--- config.mk ---
export PLATFORM = ihp-sg13g2
export DESIGN_NAME = fetch_ctrl_flat
export DESIGN_NICKNAME = d
export VERILOG_FILES = /design/src/rtl/fetch_ctrl_if.sv /design/src/rtl/fetch_ctrl.sv /design/src/flat_wrapper.sv
export SDC_FILE = /design/constraint.sdc
export NUM_CORES = 1
export LEC_CHECK = 0
export BUFFER_PORTS_ARGS = -buffer_cell sg13g2_buf_1
export CAP_MARGIN = 20
export CORE_UTILIZATION = 35
export CTS_BUF_LIST = sg13g2_buf_16
export CTS_CLUSTER_DIAMETER = 50
export CTS_CLUSTER_SIZE = 6
export DETAILED_ROUTE_END_ITERATION = 10
export HOLD_SLACK_MARGIN = 0.05
export PLACE_DENSITY_LB_ADDON = 0.12
export SETUP_SLACK_MARGIN = 0.5
export SLEW_MARGIN = 20
export SYNTH_ARGS = -nofsm -noshare
export SYNTH_HDL_FRONTEND = slang
export SYNTH_SLANG_ARGS = --single-unit
--- constraint.sdc ---
create_clock -name clk -period 1.2 [get_ports clk]
set_input_delay 0 -clock clk [delete_from_list [all_inputs] [get_ports clk]]
set_output_delay 0 -clock clk [all_outputs]
set_load 0.05 [all_outputs]
--- src/rtl/fetch_ctrl_if.sv ---
// Bundle of signals between the IF stage sequencer and the surrounding pipeline:
// instruction memory, hazard/redirect inputs and the IF/ID register outputs.
interface fetch_ctrl_if #(
  parameter int unsigned CNT_W = 16
);
  logic             start;
  logic [31:0]      imem_addr;
  logic [31:0]      imem_data;
  logic             stall;
  logic             br_valid;
  logic [31:0]      br_target;
  logic             jmp_valid;
  logic [31:0]      jmp_target;
  logic [31:0]      if_id_inst;
  logic [31:0]      if_id_pc4;
  logic             if_id_valid;
  logic             fault;
  logic [31:0]      fault_pc;
  logic [CNT_W-1:0] fetch_cnt;

  // Fetch stage side.
  modport master (
    input  start, imem_data, stall, br_valid, br_target, jmp_valid, jmp_target,
    output imem_addr, if_id_inst, if_id_pc4, if_id_valid, fault, fault_pc, fetch_cnt
  );

  // Pipeline / memory side.
  modport slave (
    output start, imem_data, stall, br_valid, br_target, jmp_valid, jmp_target,
    input  imem_addr, if_id_inst, if_id_pc4, if_id_valid, fault, fault_pc, fetch_cnt
  );
endinterface

--- src/rtl/fetch_ctrl.sv ---
// Instruction-fetch sequencer: owns the PC, fills the IF/ID register and applies
// stall, branch/jump redirects and misaligned-target trapping.
module fetch_ctrl #(
  parameter int unsigned MEM_BYTES = 256,
  parameter logic [31:0] RESET_PC  = 32'h0000_0000,
  parameter int unsigned CNT_W     = 16
) (
  input  logic          clk,
  input  logic          rst,
  fetch_ctrl_if.master  bus
);

  localparam logic [1:0] StIdle  = 2'd0;
  localparam logic [1:0] StRun   = 2'd1;
  localparam logic [1:0] StFault = 2'd2;

  localparam logic [31:0]      AddrMask = 32'(MEM_BYTES - 1);
  localparam logic [CNT_W-1:0] CntMax   = '1;

  if ((MEM_BYTES < 4) || ((MEM_BYTES & (MEM_BYTES - 1)) != 0)) begin : g_bad_mem_bytes
    $error("fetch_ctrl: MEM_BYTES must be a power of two and at least 4");
  end
  if ((RESET_PC[1:0] != 2'b00) || (RESET_PC >= 32'(MEM_BYTES))) begin : g_bad_reset_pc
    $error("fetch_ctrl: RESET_PC must be word aligned and inside the memory");
  end

  logic [1:0]       state_q, state_d;
  logic [31:0]      pc_q, pc_d;
  logic [31:0]      inst_q, inst_d;
  logic [31:0]      pc4_q, pc4_d;
  logic             valid_q, valid_d;
  logic             fault_q, fault_d;
  logic [31:0]      fault_pc_q, fault_pc_d;
  logic [CNT_W-1:0] cnt_q, cnt_d;

  logic [31:0] seq_pc;
  logic        br_misaligned;
  logic        jmp_misaligned;

  assign seq_pc         = (pc_q + 32'd4) & AddrMask;
  assign br_misaligned  = (bus.br_target[1:0] != 2'b00);
  assign jmp_misaligned = (bus.jmp_target[1:0] != 2'b00);

  always_comb begin
    state_d    = state_q;
    pc_d       = pc_q;
    inst_d     = inst_q;
    pc4_d      = pc4_q;
    valid_d    = valid_q;
    fault_d    = fault_q;
    fault_pc_d = fault_pc_q;
    cnt_d      = cnt_q;

    case (state_q)
      StIdle: begin
        valid_d = 1'b0;
        if (bus.start) begin
          state_d = StRun;
        end
      end

      StRun: begin
        // The branch is older than the jump in ID, so it takes priority.
        if (bus.br_valid) begin
          valid_d = 1'b0;
          if (br_misaligned) begin
            state_d    = StFault;
            fault_d    = 1'b1;
            fault_pc_d = bus.br_target;
          end else begin
            pc_d = bus.br_target & AddrMask;
          end
        end else if (bus.jmp_valid) begin
          valid_d = 1'b0;
          if (jmp_misaligned) begin
            state_d    = StFault;
            fault_d    = 1'b1;
            fault_pc_d = bus.jmp_target;
          end else begin
            pc_d = bus.jmp_target & AddrMask;
          end
        end else if (!bus.stall) begin
          inst_d  = bus.imem_data;
          pc4_d   = seq_pc;
          valid_d = 1'b1;
          pc_d    = seq_pc;
          if (cnt_q != CntMax) begin
            cnt_d = cnt_q + 1'b1;
          end
        end
      end

      StFault: begin
        valid_d = 1'b0;
        fault_d = 1'b1;
      end

      default: begin
        state_d = StIdle;
        valid_d = 1'b0;
      end
    endcase
  end

  always_ff @(posedge clk) begin
    if (rst) begin
      state_q    <= StIdle;
      pc_q       <= RESET_PC;
      inst_q     <= '0;
      pc4_q      <= '0;
      valid_q    <= 1'b0;
      fault_q    <= 1'b0;
      fault_pc_q <= '0;
      cnt_q      <= '0;
    end else begin
      state_q    <= state_d;
      pc_q       <= pc_d;
      inst_q     <= inst_d;
      pc4_q      <= pc4_d;
      valid_q    <= valid_d;
      fault_q    <= fault_d;
      fault_pc_q <= fault_pc_d;
      cnt_q      <= cnt_d;
    end
  end

  assign bus.imem_addr   = pc_q;
  assign bus.if_id_inst  = inst_q;
  assign bus.if_id_pc4   = pc4_q;
  assign bus.if_id_valid = valid_q;
  assign bus.fault       = fault_q;
  assign bus.fault_pc    = fault_pc_q;
  assign bus.fetch_cnt   = cnt_q;

endmodule

--- src/flat_wrapper.sv ---
// flat-port wrapper written by rule: the top's interface ports become plain ports
module fetch_ctrl_flat 
#(
  parameter int unsigned MEM_BYTES = 256,
  parameter logic [31:0] RESET_PC  = 32'h0000_0000,
  parameter int unsigned CNT_W     = 16
)
  (clk, rst, bus_start, bus_imem_data, bus_stall, bus_br_valid, bus_br_target, bus_jmp_valid, bus_jmp_target, bus_imem_addr, bus_if_id_inst, bus_if_id_pc4, bus_if_id_valid, bus_fault, bus_fault_pc, bus_fetch_cnt);
  fetch_ctrl_if #(.CNT_W(CNT_W)) bus_i ();
  input  logic clk;
  input  logic rst;
  input wire logic [$bits(bus_i.start)-1:0] bus_start;
  input wire logic [$bits(bus_i.imem_data)-1:0] bus_imem_data;
  input wire logic [$bits(bus_i.stall)-1:0] bus_stall;
  input wire logic [$bits(bus_i.br_valid)-1:0] bus_br_valid;
  input wire logic [$bits(bus_i.br_target)-1:0] bus_br_target;
  input wire logic [$bits(bus_i.jmp_valid)-1:0] bus_jmp_valid;
  input wire logic [$bits(bus_i.jmp_target)-1:0] bus_jmp_target;
  output wire logic [$bits(bus_i.imem_addr)-1:0] bus_imem_addr;
  output wire logic [$bits(bus_i.if_id_inst)-1:0] bus_if_id_inst;
  output wire logic [$bits(bus_i.if_id_pc4)-1:0] bus_if_id_pc4;
  output wire logic [$bits(bus_i.if_id_valid)-1:0] bus_if_id_valid;
  output wire logic [$bits(bus_i.fault)-1:0] bus_fault;
  output wire logic [$bits(bus_i.fault_pc)-1:0] bus_fault_pc;
  output wire logic [$bits(bus_i.fetch_cnt)-1:0] bus_fetch_cnt;
  assign bus_i.start = bus_start;
  assign bus_i.imem_data = bus_imem_data;
  assign bus_i.stall = bus_stall;
  assign bus_i.br_valid = bus_br_valid;
  assign bus_i.br_target = bus_br_target;
  assign bus_i.jmp_valid = bus_jmp_valid;
  assign bus_i.jmp_target = bus_jmp_target;
  assign bus_imem_addr = bus_i.imem_addr;
  assign bus_if_id_inst = bus_i.if_id_inst;
  assign bus_if_id_pc4 = bus_i.if_id_pc4;
  assign bus_if_id_valid = bus_i.if_id_valid;
  assign bus_fault = bus_i.fault;
  assign bus_fault_pc = bus_i.fault_pc;
  assign bus_fetch_cnt = bus_i.fetch_cnt;
  fetch_ctrl #(.MEM_BYTES(MEM_BYTES), .RESET_PC(RESET_PC), .CNT_W(CNT_W)) u_core (.clk(clk), .rst(rst), .bus(bus_i));
endmodule
# After elaboration in Yosys (flattened, before gate mapping)
# Index checks and enable logic that the tools add are counted.
[op_classes]
eq_ne = 11
mux = 20
n_bitwise = 5
addsub = 2
reduce_logical = 13
[ops]
columns = ["op", "count"]
rows = [
  ["$mux W32", 9],
  ["$add A16 B1 Y16 const B", 1],
  ["$ne A16 B16 Y1 const B", 1],
  ["$reduce_and A4 Y1", 4],
  ["$mux W2", 5],
  ["$reduce_and A5 Y1", 2],
  ["$reduce_bool A2 Y1", 5],
  ["$add A8 B3 Y8 const B", 1],
  ["$ne A3 B2 Y1 const B", 2],
  ["$ne A3 B3 Y1 const B", 2],
  ["$pmux W2 S3", 1],
  ["$not A1 Y1", 5],
  ["$mux W1", 4],
  ["$ne A2 B2 Y1 const B", 2],
  ["$reduce_or A4 Y1", 1],
  ["$ne A3 B1 Y1 const B", 1],
  ["$eq A2 B1 Y1 const B", 1],
  ["$eq A2 B2 Y1 const B", 1],
  ["$logic_not A2 Y1", 1],
  ["$ne A2 B1 Y1 const B", 1],
  ["$pmux W1 S2", 1],
]
[word_totals]
in_bits = 102
ff_bits = 124

# Longest topological paths before layout
# Gate-level depths: netlist of run 1.
[depth]
ltp_word = 5
depth_mapped = 9
ltp_nobuf = 5

# Worst setup path after synthesis of run 1
# OpenSTA, ideal clock, no wires.
[synth_timing]
path_kind = "register to register"
from = "register u_core.cnt_q[1] (netlist: u_core.bus.fetch_cnt[1])"
to = "register u_core.cnt_q[13] (netlist: u_core.bus.fetch_cnt[13])"
required_time_ns = 1.062
slack_ns = -0.068
n_path_buf = 1
stages_incl_launch_ff = 7
t_arrival_ns = 1.130
setup_time_ns = 0.138
path_cell_list = "dfrbpq_1 -> and4_1 -> and4_1 -> and2_1 -> buf_2 -> nand3_1 -> a221oi_1"
[synth_between]
elab_chain_len = 2
elab_cells_between_ends = 3
[synth_lines]
columns = ["item", "line_no", "rtl"]
rows = [
  ["start: declaration", "fetch_ctrl.sv:34", "logic [CNT_W-1:0] cnt_q, cnt_d;"],
  ["start signal: assignment", "fetch_ctrl.sv:123", "cnt_q <= cnt_d;"],
  ["parallel branches: the longest is 2 deep, another holds $add A16 B1 Y16", "-", ""],
]
# Parallel ways; which one is timed is not known.
# A chain may end at the register's enable or synchronous reset.

# Worst setup path after layout of run 1
[layout_timing]
from = "register u_core.state_q[1]"
to = "register u_core.cnt_q[1] (netlist: u_core.bus.fetch_cnt[1])"
[layout_between]
elab_chain_len = 2
[layout_lines]
columns = ["item", "line_no", "rtl"]
rows = [
  ["start: declaration", "fetch_ctrl.sv:27", "logic [1:0] state_q, state_d;"],
  ["start signal: assignment", "fetch_ctrl.sv:107", "state_q <= StIdle;"],
  ["start signal: assignment", "fetch_ctrl.sv:116", "state_q <= state_d;"],
  ["$eq A2 B1 Y1", "fetch_ctrl.sv:54", "case (state_q)"],
  ["$reduce_and A5 Y1 (no source line)", "-", ""],
]
# No other way between the ends.

==> results by group, run 1 <==
Final layout
  – Fin area: roughly 16000 um2
  – P&R area growth vs syn: 74.21%
  – Layout cell share with drive strength beyond 1: 0.3410
  – Nets: ~1100
  – # diodes: 0
  – Core Util, Final: 0.6271
  – Non-Filler Instances: approximately 1000

Synth
  – Syn avg cell area: between 15 and 20 um2
  – Register area share after synthesis: 0.5268
  – Compound-gate portion of the synthesized area: 0.08018
  – Largest family of logic cells by synthesized area: simple AND/OR/NAND/NOR gates
  – Portion of netlist area occupied by mux cells: 0.06634
  – Post-Syn Instances: ~600
  – Xor-xnor portion of the synthesized cell area: 0.01249
  – Register bit total from synthesis: 100
  – Synth top area share: 0.5268
  – Most frequent cell after synthesis: dfrbpq_1
  – YS warnings: 1
  – Top cells by area, synth: dfrbpq_1, nor2_1, mux2_1, buf_1, nand2_1
  – Synth cell count leaders: dfrbpq_1, nor2_1, buf_1
  – Largest area contributor in the netlist: dfrbpq_1
  – Distinct cells, synth: 33
  – Simple-Gate Fraction of Synth Area: 0.2338
  – Mapped Area: a little over 9000 um2
  – Post-synth top flop: dfrbpq_1

Power
  – Total power: between 9 and 10 mW
  – Static Leak: 743.9 nW
  – PD cells: about 560 nW/um2
  – Peak VDD IR: just over 8 mV

Routing
  – Wire length per cell: 25.75 um
  – Initial DRC count: between 150 and 200
  – Drt via density: between 4 and 5
  – WL final: approximately 27000 um
  – Routed via count: ~5100
  – 1st-pass router iterations: 4
  – DRC errors left: 0
  – Final ANT Viol Nets: 0

Global route
  – First-pass GRT wire length: approximately 38000 um
  – Total congestion overflow: 0
  – Gr usage total: 0.08407
  – Initial antenna violation count: 0
  – Largest net degree at the start of global routing: 17
  – Vias in the first global route: ~5400

Timing
  – Setup-failing EPs final: 0
  – Slew HR: 0.8969
  – TNS Setup: 0 ns
  – WHS: between 0.08 and 0.09 ns
  – Fin worst setup slack: about 0.11 ns
  – Max-fanout violation count: 1
  – Final Slew Violations: 0
  – RSZ-0062 raised after global routing: true
  – Max Clk Rate: 916.5 MHz
  – Worst-margin pin slew: 0.2586 ns
  – Final Hold Fails: 0
  – Period minus WS final: roughly 1.1 ns
  – Ratio of final minimum period to clock period: 0.9092
  – Clock Skews: approximately 0.023 ns

Worst setup path
  – Buf/Inv on CP: 3
  – Critical path required time: 1.30 ns
  – Critical Path AT: ~1.2 ns
  – R2R Path Start: u_core.state_q[1]
  – FF-to-FF setup slack: between 0.1 and 0.15 ns
  – Crit-path cells: nand2b_2 > buf_2 > nor3_2 > buf_8 > o21ai_1 > buf_2 > or3_1 > a21oi_1
  – CP endpoint kind: flop
  – Worst Reg-to-Reg Cells: 8
  – Most frequent CP cell: buf_2
  – CP delay by family, top: simple AND/OR/NAND/NOR gates
  – Crit path largest cell delay: ~0.18 ns
  – Crit start category: flop
  – Setup Crit Path Kind: reg2reg
  – Crit-path max FO: 7
  – R2R Path End: u_core.bus.fetch_cnt[1]
  – Crit-path slowest cell: dfrbpq_2

Clocking
  – Root buf cell: buf_16
  – CTS tree: built
  – Clock-pin transition on the worst setup and hold timing paths: approximately 0.030 ns
  – Clock Tree Buf Depth: 2
  – Cts bufs inserted: 17
  – Clk Latency, worst-skew pair: roughly 0.23 ns
  – H-tree Lvls: 4
  – Sink Count: 100

Place
  – IO Port Bufs: a little under 200
  – DP Worst Slack: -0.02827 ns
  – # placed instances: roughly 900
  – RePlAce Congestion: ~0.63
  – Area after DPL: about 12000 um2
  – Post-DP HPWL: ~19000 um

Floorplan
  – IO Count: 248
  – Placeable Area: about 26000 um2
  – DIE AREA: 39200 um2
  – Die Height: ~200 um
  – Tap cells: 0
  – Die X: 198.0 um
  – Core Rows: 42
  – Initial Util: 0.3600

Status
  – Failing checks: max-fanout violations
  – Status: finished with violations

Hold path
  – Worst Hold Depth: 4
  – Hold path startpoint: bus_jmp_target[22]
  – Hold path endpoint: u_core.bus.fault_pc[22]
  – Hold Path Class: in2reg

Flow run
  – MaxCap Viol Count: 0
placed cells by master (no fill, tap or decap), types with 4 or more instances in the layout:
master	n
mux2_1	34
tielo	48
dfrbpq_1	79
tiehi	100
buf_8	37
or3_1	4
o21ai_1	15
buf_16	39
nor3_1	13
a21oi_2	42
nor2_1	18
buf_2	49
buf_4	10
nand2_2	47
xnor2_1	5
nand4_1	4
dfrbpq_2	21
nor2_2	69
a21oi_1	17
nand2_1	31
nand3_1	6
and2_1	11
inv_1	24
nor2b_1	5
dlygate4sd3_1	54
nor3_2	31
buf_1	193
or2_1	6
state kept, by name (all words and copies together), names as in the netlist:
signal                  flops
u_core.bus.fault            1
u_core.bus.fault_pc        32
u_core.bus.fetch_cnt       16
u_core.bus.if_id_inst      32
u_core.bus.if_id_pc4        8
u_core.bus.if_id_valid      1
u_core.bus.imem_addr        8
u_core.state_q              2
worst max-delay path by stage:
stage / startpoint / endpoint / slack [ns] / depth (start not counted)
final: u_core.state_q[1] / u_core.bus.fetch_cnt[1] / 0.11 / 8
after global placement: u_core.state_q[1] / u_core.bus.if_id_inst[2] / 0.02 / 6
after CTS: u_core.bus.fetch_cnt[1] / u_core.bus.fetch_cnt[13] / 0.13 / 5
after detailed placement: u_core.state_q[0] / u_core.bus.if_id_inst[12] / -0.03 / 6
after global routing: u_core.bus.fetch_cnt[1] / u_core.bus.fetch_cnt[13] / 0.06 / 5
after floorplan: u_core.bus.fetch_cnt[2] / u_core.bus.fetch_cnt[13] / 0.05 / 6
layout make-up:
class                      instances  area [um2]
timing repair buffer             365        4743
clock inverter                    15       81.65
sequential                       100        4937
tie                              148        1074
clock buffer                      17       771.1
inverter                           9       48.99
fill                            1311        9634
multi-input combinational        384        4543
report_power, final:
part	internal, mW	switching [mW]
registers	4.67	0.0500
logic	0.521	0.732
clock network	2.08	1.04
worst min-delay path: cells and delay by family:
kind	cells	cell delay, ns
buf+inv	1	0.05
mux	1	0.12
simple gates	2	0.09
cells by family after synthesis:
family | Yosys count
other | 2
AOI/OAI and AO/OA | 80
and+or+nand+nor | 262
muxes | 34
xor gates and xnor gates | 8
buffers and inverters | 98
DFF | 100
per-layer routing:
layer / wire [um] / GRT usage / share of wire
Metal4: 388 / 0.002143 / 0.015
Metal3: 10810 / 0.1280 / 0.40
Metal5: 1 / 0 / 0.000037
Metal2: 15530 / 0.2156 / 0.58
what timing repair did:
| action | in CTS | in global routing |
|---|---|---|
| hold buffers | 47 | 7 |
| endpoints found under the setup margin | 108 | 150 |
| gates resized for setup | 151 | 179 |
| setup buffers | 37 | 12 |
| cloned | 0 | 0 |
| endpoints found under the hold margin | 42 | 4 |
| pin swaps | 62 | 81 |
(Power assumes the default switching activity.)
==> inputs of run 2 (changes only) <==
--- a/config.mk
+++ b/config.mk
@@ -7,6 +7,7 @@
 export LEC_CHECK = 0
 export BUFFER_PORTS_ARGS = -buffer_cell sg13g2_buf_1
 export CAP_MARGIN = 20
+export CORE_ASPECT_RATIO = 0.9
 export CORE_UTILIZATION = 35
 export CTS_BUF_LIST = sg13g2_buf_16
 export CTS_CLUSTER_DIAMETER = 50
==> run 2 against run 1 <==
The flow still finishes with violations (max-fanout violations). First-iteration DRC count grew 18%. Combinational power shrank 4%. Clock power is essentially flat. Sequential cell count is the same. Non-clock buffer count shrank 8. Sequential share of layout area grew 1.2 points. Die area is essentially flat. Setup slack gained 0.011 ns. Sequential power is essentially flat. Cell count shrank 0.77%. Register-to-register slack is essentially flat. Clock-buffer cell count is the same. Critical path type unchanged.
==> results by group, run 2 (synthesis gave the netlist of run 1 again) <==
Routing
  – Initial DRC count: 230 (was 195)
  – DR WL Metal3: 10500 um (was 10810 um)
  – Routed via count: 4945 (was 5057)
  – WL final: 25260 um (was 26730 um)
  – Metal4 WL: 402 um (was 388 um)
  – Final ANT Viol Nets: 0 (unchanged)
  – DRC errors left: 0 (unchanged)
  – Metal2 Wirelength: 14360 um (was 15530 um)
  – Wire length per cell: 24.53 um (was 25.75 um)
  – Drt via density: 4.801 (was 4.872)
  – 1st-pass router iterations: 4 (unchanged)

Timing
  – Ratio of final minimum period to clock period: 0.8999 (was 0.9092)
  – Final Hold Fails: 0 (unchanged)
  – Period minus WS final: 1.080 ns (was 1.091 ns)
  – Slew HR: 0.8979 (was 0.8969)
  – Max Clk Rate: 926.0 MHz (was 916.5 MHz)
  – Max-fanout violation count: 1 (unchanged)
  – TNS Setup: 0 ns (unchanged)
  – Setup-failing EPs final: 0 (unchanged)
  – Final Slew Violations: 0 (unchanged)
  – Worst-margin pin slew: 0.2560 ns (was 0.2586 ns)
  – Clock Skews: 0.003753 ns (was 0.02315 ns)
  – RSZ-0062 raised after global routing: true (unchanged)

Clocking
  – CTS tree: built (unchanged)
  – Cts bufs inserted: 17 (unchanged)
  – Clock Tree Buf Depth: 2 (unchanged)
  – Clock-pin transition on the worst setup and hold timing paths: 0.03 ns (about the same)
  – Sink Count: 100 (unchanged)
  – Root buf cell: buf_16 (unchanged)
  – Clk Latency, worst-skew pair: 0.21 ns (was 0.23 ns)
  – H-tree Lvls: 4 (unchanged)

Floorplan
  – Die Height: 189.6 um (was 198.0 um)
  – Tap cells: 0 (unchanged)
  – DIE AREA: 39220 um2 (was 39200 um2)
  – IO Count: 248 (unchanged)
  – Placeable Area: 25910 um2 (was 25830 um2)
  – Initial Util: 0.3589 (was 0.3600)
  – Die X: 206.8 um (was 198.0 um)
  – Core Rows: 40 (was 42)

Hold path
  – Hold Path Class: in2reg (unchanged)

Status
  – Failing checks: max-fanout violations (unchanged)
  – Status: finished with violations (unchanged)

Worst setup path
  – Critical Path AT: 1.18 ns (was 1.19 ns)
  – Crit start category: flop (unchanged)
  – Setup Crit Path Kind: reg2reg (unchanged)
  – Crit-path max FO: 4 (was 7)
  – Critical path required time: 1.30 ns (about the same)
  – CP endpoint kind: flop (unchanged)
  – Crit-path slowest cell: and4_2 (was dfrbpq_2)
  – Crit-path cells: and4_2 > nand4_1 > buf_1 > o21ai_1 > xnor2_1 > and2_1 (was nand2b_2 > buf_2 > nor3_2 > buf_8 > o21ai_1 > buf_2 > or3_1 > a21oi_1)
  – Crit path largest cell delay: 0.21 ns (was 0.18 ns)

Final layout
  – Most frequent cells in the layout: buf_1, tiehi, dfrbpq_1, nor2_2, tielo (was buf_1, tiehi, dfrbpq_1, nor2_2, dlygate4sd3_1)
  – Core Util, Final: 0.6004 (was 0.6271)
  – Fin area: 15550 um2 (was 16200 um2)
  – Layout cell share with drive strength beyond 1: 0.2854 (was 0.3410)
  – Commonest non-fill, non-tap cell in the layout: buf_1 (unchanged)
  – Nets: 1119 (was 1127)
  – # diodes: 0 (unchanged)
  – P&R area growth vs syn: 67.28% (was 74.21%)

Global route
  – Gr usage total: 0.08479 (was 0.08407)
  – First-pass GRT wire length: 37980 um (was 37720 um)
  – Vias in the first global route: 5384 (was 5394)
  – Largest net degree at the start of global routing: 17 (unchanged)
  – Total congestion overflow: 0 (unchanged)
  – Initial antenna violation count: 0 (unchanged)

Place
  – Post-DP HPWL: 19230 um (was 18700 um)
  – Area after DPL: 11960 um2 (was 12000 um2)
  – IO Port Bufs: 199 (unchanged)
  – RePlAce Congestion: 0.5945 (was 0.6274)

Power
  – PD cells: 580.6 nW/um2 (was 561.6 nW/um2)
  – Static Leak: 768.9 nW (was 743.9 nW)
  – Peak VDD IR: 9.964 mV (was 8.081 mV)

Flow run
  – MaxCap Viol Count: 0 (unchanged)
run 2: critical path: cells and delay by family, from the launching register on:
kind / cells / cell delay, ns
buf+inv: 1 / 0.10
xor+xnor: 1 / 0.11
simple gates: 3 / 0.45
compound gates: 1 / 0.11
flops: 1 / 0.18
run 2: power breakdown:
part / switching (mW) / total (mW) / internal [mW]
clock: 1.03 / 3.11 / 2.08
combinational: 0.717 / 1.20 / 0.486
sequential: 0.0478 / 4.71 / 4.67
run 2: per-layer routing:
layer,GRT usage,vias up,share of wire
Metal1,-,2702,-
Metal3,0.1321,66,0.42
Metal5,0,-,0
Metal4,0.001119,0,0.016
Metal2,0.2138,2177,0.57
run 2: per-stage QoR:
stage | hold slack (ns) | instances | power [mW] | setup WS (ns)
after floorplan | 0.1058 | 730 | 5.468 | 0.05220
after global placement | 0.1656 | 902 | 5.627 | 0.05634
after detailed placement | 0.1704 | 902 | 5.641 | 0.02402
after CTS | 0.05184 | 1022 | 9.026 | 0.1132
after global routing | 0.05614 | 1030 | 9.324 | 0.06749
final | 0.07653 | 1030 | 9.031 | 0.1201
run 2: path summary, 6_finish.rpt:
path                           start                       to  slack (ns)  cells after the start
max          u_core.bus.fetch_cnt[3]  u_core.bus.fetch_cnt[3]        0.12                      6
min                              rst   u_core.bus.if_id_valid        0.08                      2
max reg2reg  u_core.bus.fetch_cnt[3]  u_core.bus.fetch_cnt[3]        0.12                      6
min reg2reg  u_core.bus.imem_addr[1]  u_core.bus.imem_addr[1]        0.28                      1
run 2: layout make-up:
class / instances / area, um2
tie cells: 148 / 1074
multi-input cells: 384 / 4483
inverters: 9 / 48.99
repair buffers: 357 / 4168
clock buffers: 17 / 771.1
fillers: 1370 / 10350
flip-flops and latches: 100 / 4928
clock inverters: 15 / 81.65
run 2: timing repair:
| item | CTS | global route |
|---|---|---|
| endpoints found under the setup margin | 107 | 114 |
| setup buffers | 46 | 8 |
| gates resized for setup | 165 | 91 |
| hold buffers | 42 | 0 |
| pin swaps | 79 | 46 |
| hold endpoints to repair | 38 | 0 |
